$ cat src/rtl/cpa16_accum_ctrl.sv
// cpa16_accum_ctrl: valid/ready front-end that accumulates a programmed number of
// unsigned operands through an external combinational CPA16 prefix adder.
// The accumulator and operand registers drive the adder directly; its Sum is
// captured back into the accumulator during the ADD state.

module cpa16_accum_ctrl #(
    parameter int unsigned WIDTH = 16,
    parameter int unsigned CNT_W = 8
) (
    input  logic             clk,
    input  logic             rst,
    input  logic             start,
    input  logic [CNT_W-1:0] num_ops,
    input  logic             in_valid,
    input  logic [WIDTH-1:0] in_data,
    output logic             in_ready,
    output logic [WIDTH-1:0] cpa_a,
    output logic [WIDTH-1:0] cpa_b,
    input  logic [WIDTH-1:0] cpa_sum,
    output logic             out_valid,
    output logic [WIDTH-1:0] out_sum,
    output logic             out_ovf,
    input  logic             out_ready,
    output logic             busy
);

    typedef enum logic [1:0] {
        StIdle,
        StWait,
        StAdd,
        StDone
    } state_e;

    state_e           state_q;
    logic [WIDTH-1:0] acc_q;
    logic [WIDTH-1:0] opnd_q;
    logic [CNT_W-1:0] remaining_q;
    logic             ovf_q;
    logic             in_ready_q;
    logic             out_valid_q;
    logic             busy_q;

    // Job sequencing, datapath capture and registered handshake outputs.
    always_ff @(posedge clk) begin
        if (rst) begin
            state_q     <= StIdle;
            acc_q       <= '0;
            opnd_q      <= '0;
            remaining_q <= '0;
            ovf_q       <= 1'b0;
            in_ready_q  <= 1'b0;
            out_valid_q <= 1'b0;
            busy_q      <= 1'b0;
        end else begin
            unique case (state_q)
                StIdle: begin
                    if (start) begin
                        acc_q  <= '0;
                        ovf_q  <= 1'b0;
                        busy_q <= 1'b1;
                        if (num_ops != '0) begin
                            remaining_q <= num_ops;
                            in_ready_q  <= 1'b1;
                            state_q     <= StWait;
                        end else begin
                            // Empty job: report a zero total straight away.
                            out_valid_q <= 1'b1;
                            state_q     <= StDone;
                        end
                    end
                end
                StWait: begin
                    if (in_valid) begin
                        opnd_q     <= in_data;
                        in_ready_q <= 1'b0;
                        state_q    <= StAdd;
                    end
                end
                StAdd: begin
                    acc_q       <= cpa_sum;
                    // CPA16 has no carry-out; a wrapped sum is smaller than either addend.
                    ovf_q       <= ovf_q | (cpa_sum < acc_q);
                    remaining_q <= remaining_q - CNT_W'(1);
                    if (remaining_q == CNT_W'(1)) begin
                        out_valid_q <= 1'b1;
                        state_q     <= StDone;
                    end else begin
                        in_ready_q <= 1'b1;
                        state_q    <= StWait;
                    end
                end
                StDone: begin
                    // start is deliberately not examined here, even alongside out_ready.
                    if (out_ready) begin
                        out_valid_q <= 1'b0;
                        busy_q      <= 1'b0;
                        state_q     <= StIdle;
                    end
                end
                default: begin
                    state_q     <= StIdle;
                    in_ready_q  <= 1'b0;
                    out_valid_q <= 1'b0;
                    busy_q      <= 1'b0;
                end
            endcase
        end
    end

    // Outputs come straight from registers; no input reaches an output combinationally.
    always_comb begin
        in_ready  = in_ready_q;
        out_valid = out_valid_q;
        busy      = busy_q;
        cpa_a     = acc_q;
        cpa_b     = opnd_q;
        out_sum   = acc_q;
        out_ovf   = ovf_q;
    end

endmodule

$ cat config.mk
export PLATFORM = ihp-sg13g2
export DESIGN_NAME = cpa16_accum_ctrl
export DESIGN_NICKNAME = d
export VERILOG_FILES = /design/src/rtl/cpa16_accum_ctrl.sv
export SDC_FILE = /design/constraint.sdc
export NUM_CORES = 1
export LEC_CHECK = 0
export BUFFER_PORTS_ARGS = -buffer_cell sg13g2_buf_4
export CORE_MARGIN = 24
export CORE_UTILIZATION = 52
export DETAILED_ROUTE_END_ITERATION = 16
export GPL_TIMING_DRIVEN = 0
export PLACE_DENSITY_LB_ADDON = 0.2
export RECOVER_POWER = 50
export SETUP_SLACK_MARGIN = 0.5
export SYNTH_ARGS = -nofsm -noshare
export SYNTH_HDL_FRONTEND = slang
export SYNTH_SLANG_ARGS = --single-unit
$ cat constraint.sdc
create_clock -name clk -period 1.3 [get_ports clk]
set_input_delay 0.13 -clock clk [delete_from_list [all_inputs] [get_ports clk]]
set_output_delay 0.13 -clock clk [all_outputs]
set_load 0.005 [all_outputs]
==> flow_summary.json, run 1 <==
{
  "status": "finished, final reports clean",
  "rd_place_congestion": 0.532,
  "total_gr_overflow": 0,
  "synth_mux_area_frac": 0.00392,
  "synth_area_leaders": "sg13g2_dfrbpq_1 49%, sg13g2_nand2_1 6.6%, sg13g2_a21oi_1 5.9%, sg13g2_nor2_1 4.5%, sg13g2_a22oi_1 4.5%",
  "number_of_cells_on_the_worst_hold_path": 3,
  "layout-drive-gt1-share": 0.275,
  "chipHeight_um": 142,
  "nets": 544,
  "synthDominantAreaCellType": "sg13g2_dfrbpq_1",
  "total_leakage_power_nw": 145,
  "area_growth_pct": 58.5,
  "detailedPlacementHpwl_um": 9420,
  "timing.final.crit_share": 0.916,
  "report.final.setup_viol": 0,
  "detail_route.first_pass.iterations": 4,
  "maxClockFrequency_mhz": 840,
  "placed_cell_areas_mm2": 0.00649,
  "slew_headroom": 0.916,
  "tns_ns": 0,
  "viasPerCell": 5.55,
  "timing.critical_path.required_ns": 1.41,
  "synth_comb_area_leader": "simple AND/OR/NAND/NOR gates",
  "wire_length_of_the_first_global_routing_pass_um": 18600,
  "seq_area_frac_synth": 0.487,
  "compound_gate_fraction_of_synth_area": 0.194,
  "min_path_type": "in2reg",
  "tritoncts.num_buffers": 9,
  "clock-sinks": 46,
  "floorplan.tapcells": 0,
  "die_w_um": 142,
  "cts_root_buf": "sg13g2_buf_4",
  "worst-endpoint-arrival_ns": 1.30,
  "yosys_warning_total": 1,
  "post_synth_and_or_nand_nor_area_fraction": 0.228,
  "clock-skew-final_ns": 0.00804,
  "min_delay_worst_endpoint": "cpa_b[7]",
  "route.final.wire_length_um": 13000,
  "worst-setup-path-type": "reg2reg",
  "powerDensity_mw_per_mm2": 443,
  "worstMarginPinSlew_ns": 0.212,
  "crit-reg2reg-launch": "state_q[0]",
  "io_buffers": 95,
  "post-route-drc-count": 0,
  "setup.reg_to_reg.worst_slack_ns": 0.11,
  "detail-route-antenna-nets": 0,
  "post_synth_num_cell_types": 28,
  "antennaDiodeCount": 0,
  "setup.worst_path.end_class": "flop",
  "drv_fanout": 0,
  "final_max_slew_viol_count": 0,
  "design.portCount": 97,
  "synthesis.instances": 305,
  "setup.worst_path.start_class": "flop",
  "timing_hold_violations_final": 0,
  "worst_path_max_delay_cell": "sg13g2_dfrbpq_1",
  "layout_min_cycle_time_ns": 1.19,
  "cp_cell_sequence": "buf_2 -> buf_8 -> inv_4 -> o21ai_1 -> buf_2 -> or2_1 -> buf_8 -> buf_16 -> buf_16 -> o21ai_1 -> a21oi_2",
  "groute.usage.overall": 0.0835,
  "rr_endpoint": "remaining_q[5]",
  "clk_latency_ns": 0.23,
  "synthXorXnorAreaFrac": 0.00314,
  "final_cell_mix": "69 x sg13g2_buf_4, 47 x sg13g2_buf_1, 46 x sg13g2_tiehi, 45 x sg13g2_dfrbpq_1, 34 x sg13g2_dlygate4sd2_1",
  "cp_slowest_stage_delay_ns": 0.19,
  "post_synth.cell_area_avg_um2": 15.2,
  "hold_path.startpoint": "in_data[7]",
  "cts_tree": "built",
  "rsz_0062_raised_after_global_routing": "yes",
  "syn_area_mm2": 0.00463,
  "number_of_cell_instances_on_the_worst_register_to_register_path": 11,
  "largest_net_degree_at_the_start_of_global_routing": 9,
  "via_count_of_the_first_global_routing_pass": 2706,
  "postSynthRegisterBits": 46,
  "wire_per_inst_um": 26.1,
  "drtIter0Drc": 207,
  "clkSlewWorstSetupHoldPaths_ns": 0.05,
  "share_of_the_synthesized_area_in_the_top_cell_type": 0.487,
  "floorplan.initialDensity": 0.543,
  "core_region_area_mm2": 0.00853,
  "antenna_found_initial": 0,
  "max_cap_violations": 0,
  "floorplan.die_area_mm2": 0.0203,
  "cp_max_fo": 8,
  "vdd_ir_drop_max_uv": 4050,
  "via_count": 2768,
  "placement_rows": 24,
  "max-clock-path-buffers": 2,
  "cts-htree-levels": 3,
  "finish.instance_area_mm2": 0.00734,
  "most_common_cell_after_layout_fill_and_taps_aside": "sg13g2_buf_4"
}
report_power, final:
| group | internal [mW] | total, mW | switching [mW] |
|---|---|---|---|
| sequential | 2.00 | 2.04 | 0.0373 |
| combinational | 0.359 | 0.634 | 0.275 |
| clock | 0.260 | 0.581 | 0.322 |
| total | 2.62 | 3.25 | 0.634 |
timing repair:
item / CTS / global route
gates cloned: 0 / 0
resized for setup: 50 / 46
endpoints found under the setup margin: 46 / 57
pin swaps: 21 / 27
hold buffers: 0 / 0
setup buffers: 19 / 9
worst max path at each step:
stage	start	to	slack [ns]
detailed placement	state_q[1]	remaining_q[5]	-0.14
global route	state_q[0]	state_q[0]	0.04
finish	state_q[0]	remaining_q[5]	0.11
global placement	state_q[1]	remaining_q[7]	0.09
floorplan	state_q[1]	remaining_q[4]	0.18
CTS	state_q[1]	remaining_q[5]	0.08
metal layers:
layer / vias up / track usage / routed length, um
Metal1: 1414 / - / -
Metal2: 1218 / 0.227 / 7250
Metal4: 0 / 0.000693 / 771
Metal3: 136 / 0.119 / 4990
Metal5: - / 0 / 0
per-stage QoR:
stage          worst slack [ns]  hold WS [ns]   util  cells  power [mW]
6_report                  0.109        0.0739  0.860    499        3.25
5_1_grt                  0.0417        0.0507  0.860    499        3.37
3_3_place_gp             0.0927         0.289  0.747    445        2.50
2_1_floorplan             0.180         0.236      -    350        2.30
4_1_cts                  0.0831        0.0641  0.829    490        3.20
3_5_place_dp             -0.142         0.295  0.760    460        2.53
sequential cells by signal, summed over array words and instances (netlist names):
| register | flops |
|---|---|
| busy | 1 |
| out_ovf | 1 |
| cpa_a | 16 |
| cpa_b | 16 |
| in_ready | 1 |
| out_valid | 1 |
| remaining_q | 8 |
| state_q | 2 |
final cells by class:
type	instances	area (um^2)
Buffer	33	437
Clock buffer	9	131
Clock inverter	2	10.9
Fill cell	289	1200
Inverter	12	72.6
Multi-Input combinational cell	213	2120
Sequential cell	46	2260
Tie cell	46	334
Timing Repair Buffer	138	1980
logic make-up (layout without fill, tap and decap cells):
kind of cell | Yosys count | in the layout
AO/OA/AOI/OAI | 86 | 86
buffers and inverters | 45 | 194
flip-flops | 46 | 46
multiplexers | 1 | 1
AND/OR/NAND/NOR | 125 | 125
other | 1 | 46
XOR/XNOR | 1 | 1
critical path, delay by kind of cell, from the launching register on:
| family | cells | cell delay (ns) |
|---|---|---|
| flip-flops | 1 | 0.19 |
| AO/OA/AOI/OAI | 3 | 0.24 |
| AND/OR/NAND/NOR | 1 | 0.13 |
| buffers and inverters | 7 | 0.51 |
synthesized netlist by cell type, drive strengths merged:
library cell,number
nor3,2
buf,33
a221oi,8
xor2,1
nor2,29
nand2,42
nand2b,17
nand4,1
nor4,3
or2,5
dfrbpq,46
a21o,2
a22oi,19
mux2,1
nand3,1
a21oi,36
o21ai,21
tiehi,1
nor2b,14
inv,12
or4,5
and2,4
nand3b,2
No activity file was read; power rests on OpenSTA's default activity.
==> run 2, diff against run 1 <==
- ABC_AREA: default -> 1
- CTS_BUF_LIST: default -> sg13g2_buf_4 sg13g2_buf_8
==> run 2 against run 1 <==
  * Clock power grew 6.9%
  * Routed wire length rose by 15%
  * Via count up 13%
  * Clock-buffer cell count is the same
  * Sequential power grew 2%
  * Critical path depth decreased by 3
  * Sequential share of layout area is 1.2 points lower
  * Largest cell class unchanged
  * Highest routed layer is now Metal5
==> flow_summary.json, run 2 <==
{
  "wire_length_of_the_first_global_routing_pass_um": 20200,
  "antennaDiodeCount": 0,
  "via_count": 3114,
  "cts_hold_buf": 0,
  "detail-route-antenna-nets": 0,
  "viasPerCell": 5.60,
  "post_synth_num_cell_types": 27,
  "total_leakage_power_nw": 137,
  "design.portCount": 97,
  "floorplan.initialDensity": 0.542,
  "floorplan.die_area_mm2": 0.0203,
  "drtIter0Drc": 316,
  "share_of_the_synthesized_area_in_the_top_cell_type": 0.484,
  "cts_tree": "built",
  "cts-htree-levels": 3,
  "rsz_0062_raised_after_global_routing": "yes",
  "groute.usage.overall": 0.0904,
  "chipHeight_um": 143,
  "antenna_found_initial": 0,
  "final.fill_count": 262,
  "setup.reg_to_reg.worst_slack_ns": 0.12,
  "nets": 597,
  "tritoncts.num_buffers": 9,
  "postSynthRegisterBits": 46,
  "number_of_cells_on_the_worst_hold_path": 3,
  "report.final.setup_viol": 0,
  "post-route-drc-count": 0,
  "core_region_area_mm2": 0.00858,
  "rd_place_congestion": 0.532,
  "final_max_slew_viol_count": 0,
  "clk_latency_ns": 0.23,
  "max_cap_violations": 0,
  "worst-endpoint-arrival_ns": 1.26,
  "rr_endpoint": "remaining_q[6]",
  "cts_root_buf": "sg13g2_buf_4",
  "syn_area_mm2": 0.00465,
  "drv_fanout": 0,
  "floorplan.tapcells": 0,
  "min_path_type": "in2reg",
  "layout.core_utilization": 0.894,
  "tns_ns": 0,
  "cp_max_fo": 3,
  "die_w_um": 143,
  "clock-sinks": 46,
  "timing.critical_path.required_ns": 1.38,
  "vdd_ir_drop_max_uv": 5540,
  "min_delay_worst_endpoint": "cpa_b[12]",
  "timing_hold_violations_final": 0,
  "timing.final.crit_share": 0.908,
  "powerDensity_mw_per_mm2": 457,
  "multi_input_area_mm2": 0.00193,
  "setup.worst_path.end_class": "flop",
  "via_count_of_the_first_global_routing_pass": 2946,
  "ys_top_cells_by_count": "49 x sg13g2_inv_1, 46 x sg13g2_dfrbpq_1, 37 x sg13g2_nor2_1, 32 x sg13g2_o21ai_1, 30 x sg13g2_a21oi_1",
  "wire_per_inst_um": 27.0,
  "largest_net_degree_at_the_start_of_global_routing": 9,
  "post_synth.cell_area_avg_um2": 14.2,
  "clkSlewWorstSetupHoldPaths_ns": 0.05,
  "seq_area_frac_synth": 0.484,
  "number_of_cell_instances_on_the_worst_register_to_register_path": 8,
  "yosys_warning_total": 1,
  "detailedPlacementHpwl_um": 9270,
  "placement_rows": 24,
  "status": "finished, final reports clean",
  "setup.worst_path.start_class": "flop",
  "sequential_cell_area_mm2": 0.00227,
  "synthesis.instances": 327,
  "hold_path.startpoint": "in_data[12]",
  "worstMarginPinSlew_ns": 0.187,
  "total_gr_overflow": 0,
  "yosys_most_used_dff": "sg13g2_dfrbpq_1",
  "worst-setup-path-type": "reg2reg",
  "slew_headroom": 0.925,
  "area_growth_pct": 64.9,
  "route.final.wire_length_um": 15000,
  "crit-reg2reg-launch": "remaining_q[0]",
  "final_cell_mix": "73 x sg13g2_buf_4, 68 x sg13g2_buf_1, 48 x sg13g2_inv_1, 46 x sg13g2_tiehi, 38 x sg13g2_dfrbpq_1",
  "layout_min_cycle_time_ns": 1.18,
  "synthDominantAreaCellType": "sg13g2_dfrbpq_1",
  "max-clock-path-buffers": 2,
  "layout-drive-gt1-share": 0.308,
  "most_common_cell_after_layout_fill_and_taps_aside": "sg13g2_buf_4",
  "maxClockFrequency_mhz": 847,
  "io_buffers": 95,
  "detail_route.first_pass.iterations": 4,
  "synth_area_leaders": "sg13g2_dfrbpq_1 48%, sg13g2_o21ai_1 6.2%, sg13g2_a21oi_1 5.9%, sg13g2_nor2_1 5.8%, sg13g2_inv_1 5.7%",
  "synthMostInstantiatedCell": "sg13g2_inv_1",
  "clock-skew-final_ns": 0.00698
}
[run 2: cell type report]
type,count,area share
timing repair buffer,169,0.298
tie,46,0.0435
clock inverter,6,0.00426
clock buffer,9,0.0170
multi-input combinational,197,0.252
buffer,28,0.0426
sequential,46,0.296
inverter,55,0.0464
[run 2: logic make-up (layout without fill, tap and decap cells)]
group           after synthesis  count (layout)  synth area share
compound gates               91              91             0.193
xor+xnor                      1               1           0.00312
buf+inv                      83             267             0.116
flops                        46              46             0.484
other cells                   1              46           0.00156
simple gates                105             105             0.202
[run 2: metrics by stage]
stage	hold slack, ns	instance area, um^2	cells	total power, mW	setup WS, ns
2_1_floorplan	0.229	5060	372	2.36	0.333
3_3_place_gp	0.278	6440	467	2.59	0.260
3_5_place_dp	0.281	6530	479	2.62	-0.00641
4_1_cts	0.0531	7490	542	3.40	0.251
5_1_grt	0.0439	7670	556	3.62	0.0358
6_report	0.0616	7670	556	3.50	0.119
[run 2: worst max-delay path, cell delays in order (launching register included)]
cell	delay, ns
sg13g2_dfrbpq_2	0.21
sg13g2_nor2_2	0.09
sg13g2_inv_2	0.05
sg13g2_nor2_2	0.09
sg13g2_nand2b_2	0.09
sg13g2_nor2_2	0.09
sg13g2_and2_1	0.11
sg13g2_o21ai_1	0.11
sg13g2_a221oi_1	0.19
[run 2: per-layer routing]
layer	GRT usage	wire length, um	vias to the layer above
Metal5	0	27	-
Metal1	-	-	1500
Metal3	0.121	5480	213
Metal2	0.254	8100	1396
Metal4	0.00300	1390	5
[run 2: repair_timing]
item | CTS | global route
setup endpoints to repair | 45 | 64
gates resized for setup | 66 | 30
pin swaps | 25 | 20
gates cloned | 0 | 0
setup buffers | 48 | 14
[run 2: worst max path at each step]
stage	startpoint	endpoint	slack, ns
after global placement	cpa_a[3]	out_ovf	0.26
after global routing	cpa_a[0]	out_ovf	0.04
after detailed placement	state_q[1]	remaining_q[6]	-0.006
after CTS	cpa_a[3]	out_ovf	0.25
after floorplan	cpa_a[3]	out_ovf	0.33
final	remaining_q[0]	remaining_q[6]	0.12
[run 2: where the power goes]
part	switching [mW]	internal [mW]	total, mW
registers	0.0529	2.04	2.09
logic	0.372	0.420	0.793
clock network	0.352	0.270	0.621
==> run 3, diff against run 2 <==
- CTS_BUF_LIST: sg13g2_buf_4 sg13g2_buf_8 -> sg13g2_buf_8
==> run 3 against run 2 <==
  * Final cell count up 0.36%
  * Register-to-register slack worse by 0.11 ns
  * Power up 14%
  * Non-clock buffer count up 2
  * Sequential share of layout area down 1.2 points
==> flow_summary.json, run 3 (synthesized netlist as in run 2, its figures left out) <==
{
  "status": "finished, final reports clean",
  "swShare": 0.241,
  "area_growth_pct": 72.1,
  "total_leakage_power_nw": 135,
  "floorplan.tapcells": 0,
  "design.portCount": 97,
  "layout.cells.non_filler": 558,
  "report.final.setup_viol": 0,
  "chipHeight_um": 143,
  "timing.final.crit_share": 0.996,
  "layout_min_cycle_time_ns": 1.30,
  "timing_hold_violations_final": 0,
  "wire_per_inst_um": 36.5,
  "max-clock-path-buffers": 2,
  "setup.worst_path.end_class": "flop",
  "worst-endpoint-arrival_ns": 1.33,
  "clk_latency_ns": 0.18,
  "pre_cts_ws_ns": -0.00641,
  "route.final.wire_length_um": 20400,
  "antennaDiodeCount": 0,
  "layout.core_utilization": 0.933,
  "p_int_mw": 3.04,
  "power.sequential.fraction": 0.528,
  "groute.usage.overall": 0.102,
  "cts-htree-levels": 3,
  "drtIter0Drc": 621,
  "placed_cell_areas_mm2": 0.00653,
  "detailedPlacementHpwl_um": 9270,
  "clkSlewWorstSetupHoldPaths_ns": 0.04,
  "final_cell_mix": "64 x sg13g2_buf_1, 53 x sg13g2_buf_4, 50 x sg13g2_inv_1, 46 x sg13g2_tiehi, 43 x sg13g2_dlygate4sd2_1",
  "worst-setup-path-type": "reg2reg",
  "antenna_found_initial": 0,
  "most_common_cell_after_layout_fill_and_taps_aside": "sg13g2_buf_1",
  "via_count": 3676,
  "layout-drive-gt1-share": 0.314,
  "worstMarginPinSlew_ns": 0.232,
  "io_buffers": 95,
  "timing.critical_path.required_ns": 1.34,
  "viasPerCell": 6.59,
  "power.combinational.fraction": 0.228,
  "dp_cells": 479,
  "floorplan.die_area_mm2": 0.0203,
  "detail-route-antenna-nets": 0,
  "wire_length_of_the_first_global_routing_pass_um": 22700,
  "placement_rows": 24,
  "cts_root_buf": "sg13g2_buf_8",
  "cp_max_fo": 4,
  "clock-skew-final_ns": 0.00454,
  "die_w_um": 143,
  "tritoncts.num_buffers": 9,
  "slew_headroom": 0.907,
  "floorplan.initialDensity": 0.542,
  "finish.instance_area_mm2": 0.00801,
  "fin_hold_ws_ns": 0.113,
  "total_gr_overflow": 0,
  "final.fill_count": 187,
  "final_critical_path_setup_slack_ns": 0.00493,
  "sequential_cell_area_mm2": 0.00227,
  "multi_input_area_mm2": 0.00198,
  "post-route-drc-count": 0,
  "vdd_ir_drop_max_uv": 4300,
  "cts_tree": "built",
  "powerDensity_mw_per_mm2": 499,
  "final_max_slew_viol_count": 0,
  "rd_place_congestion": 0.532,
  "rsz_0062_raised_after_global_routing": "yes",
  "setup.worst_path.start_class": "flop",
  "clock-sinks": 46,
  "maxClockFrequency_mhz": 772,
  "drv_fanout": 0,
  "detail_route.first_pass.iterations": 5,
  "net_switching_power_figure_uw": 963,
  "max_cap_violations": 0,
  "largest_net_degree_at_the_start_of_global_routing": 9,
  "core_region_area_mm2": 0.00858,
  "nets": 599,
  "clock_power_share": 0.244,
  "via_count_of_the_first_global_routing_pass": 3142,
  "cts_hold_buf": 0,
  "min_path_type": "in2reg"
}
[run 3: changes by cell type in the layout (fill, tap and decap cells not counted), sizes merged]
cell         delta
dlygate4sd2    +12
buf            -10
[run 3: repair_timing]
action | in CTS | in global routing
setup buffers | 49 | 15
setup endpoints to repair | 44 | 48
gates cloned | 0 | 0
pin swaps | 33 | 28
resized for setup | 66 | 37
[run 3: metal layers]
metal	vias up	GRT usage	routed length, um
Metal5	-	0.000537	31
Metal4	8	0.0106	2880
Metal3	365	0.138	7240
Metal2	1789	0.279	10200
Metal1	1514	-	-
[run 3: power by group through the flow]
| stage | clock (mW) | sequential [mW] | combinational [mW] |
|---|---|---|---|
| floorplan | 0 | 2.11 | 0.255 |
| global placement | 0 | 2.12 | 0.469 |
| detailed placement | 0 | 2.12 | 0.495 |
| CTS | 0.903 | 2.10 | 0.724 |
| global route | 1.02 | 2.12 | 0.952 |
| finish | 0.976 | 2.11 | 0.911 |
[run 3: critical path, stage by stage, from the launching register on]
cell             delay (ns)
sg13g2_dfrbpq_2        0.20
sg13g2_nor2_2          0.11
sg13g2_inv_2           0.07
sg13g2_nor2_2          0.09
sg13g2_nand2b_2        0.11
sg13g2_nor2_2          0.12
sg13g2_nor2_2          0.09
sg13g2_a22oi_1         0.16
sg13g2_nor2_2          0.08
sg13g2_nor3_2          0.12
[run 3: area by class of cell]
cell class	count	area share
buffer	28	0.0415
clock buffer	9	0.0265
clock inverter	6	0.00408
inverter	55	0.0435
multi-input combinational	197	0.247
sequential	46	0.284
tie	46	0.0417
timing repair buffer	171	0.312
[run 3: per-stage QoR]
step                      power, mW  setup TNS, ns
final                          4.00              0
after detailed placement       2.62       -0.00641
after floorplan                2.36              0
after global routing           4.09        -0.0959
after CTS                      3.73              0
after global placement         2.59              0
[run 3: worst paths after layout]
kind                       start              to  slack, ns  cells after the start
setup / recovery  remaining_q[0]  remaining_q[4]      0.005                      9
hold / removal       in_data[12]       cpa_b[12]       0.11                      3
setup reg to reg  remaining_q[0]  remaining_q[4]      0.005                      9
hold reg to reg        out_valid       out_valid       0.33                      2
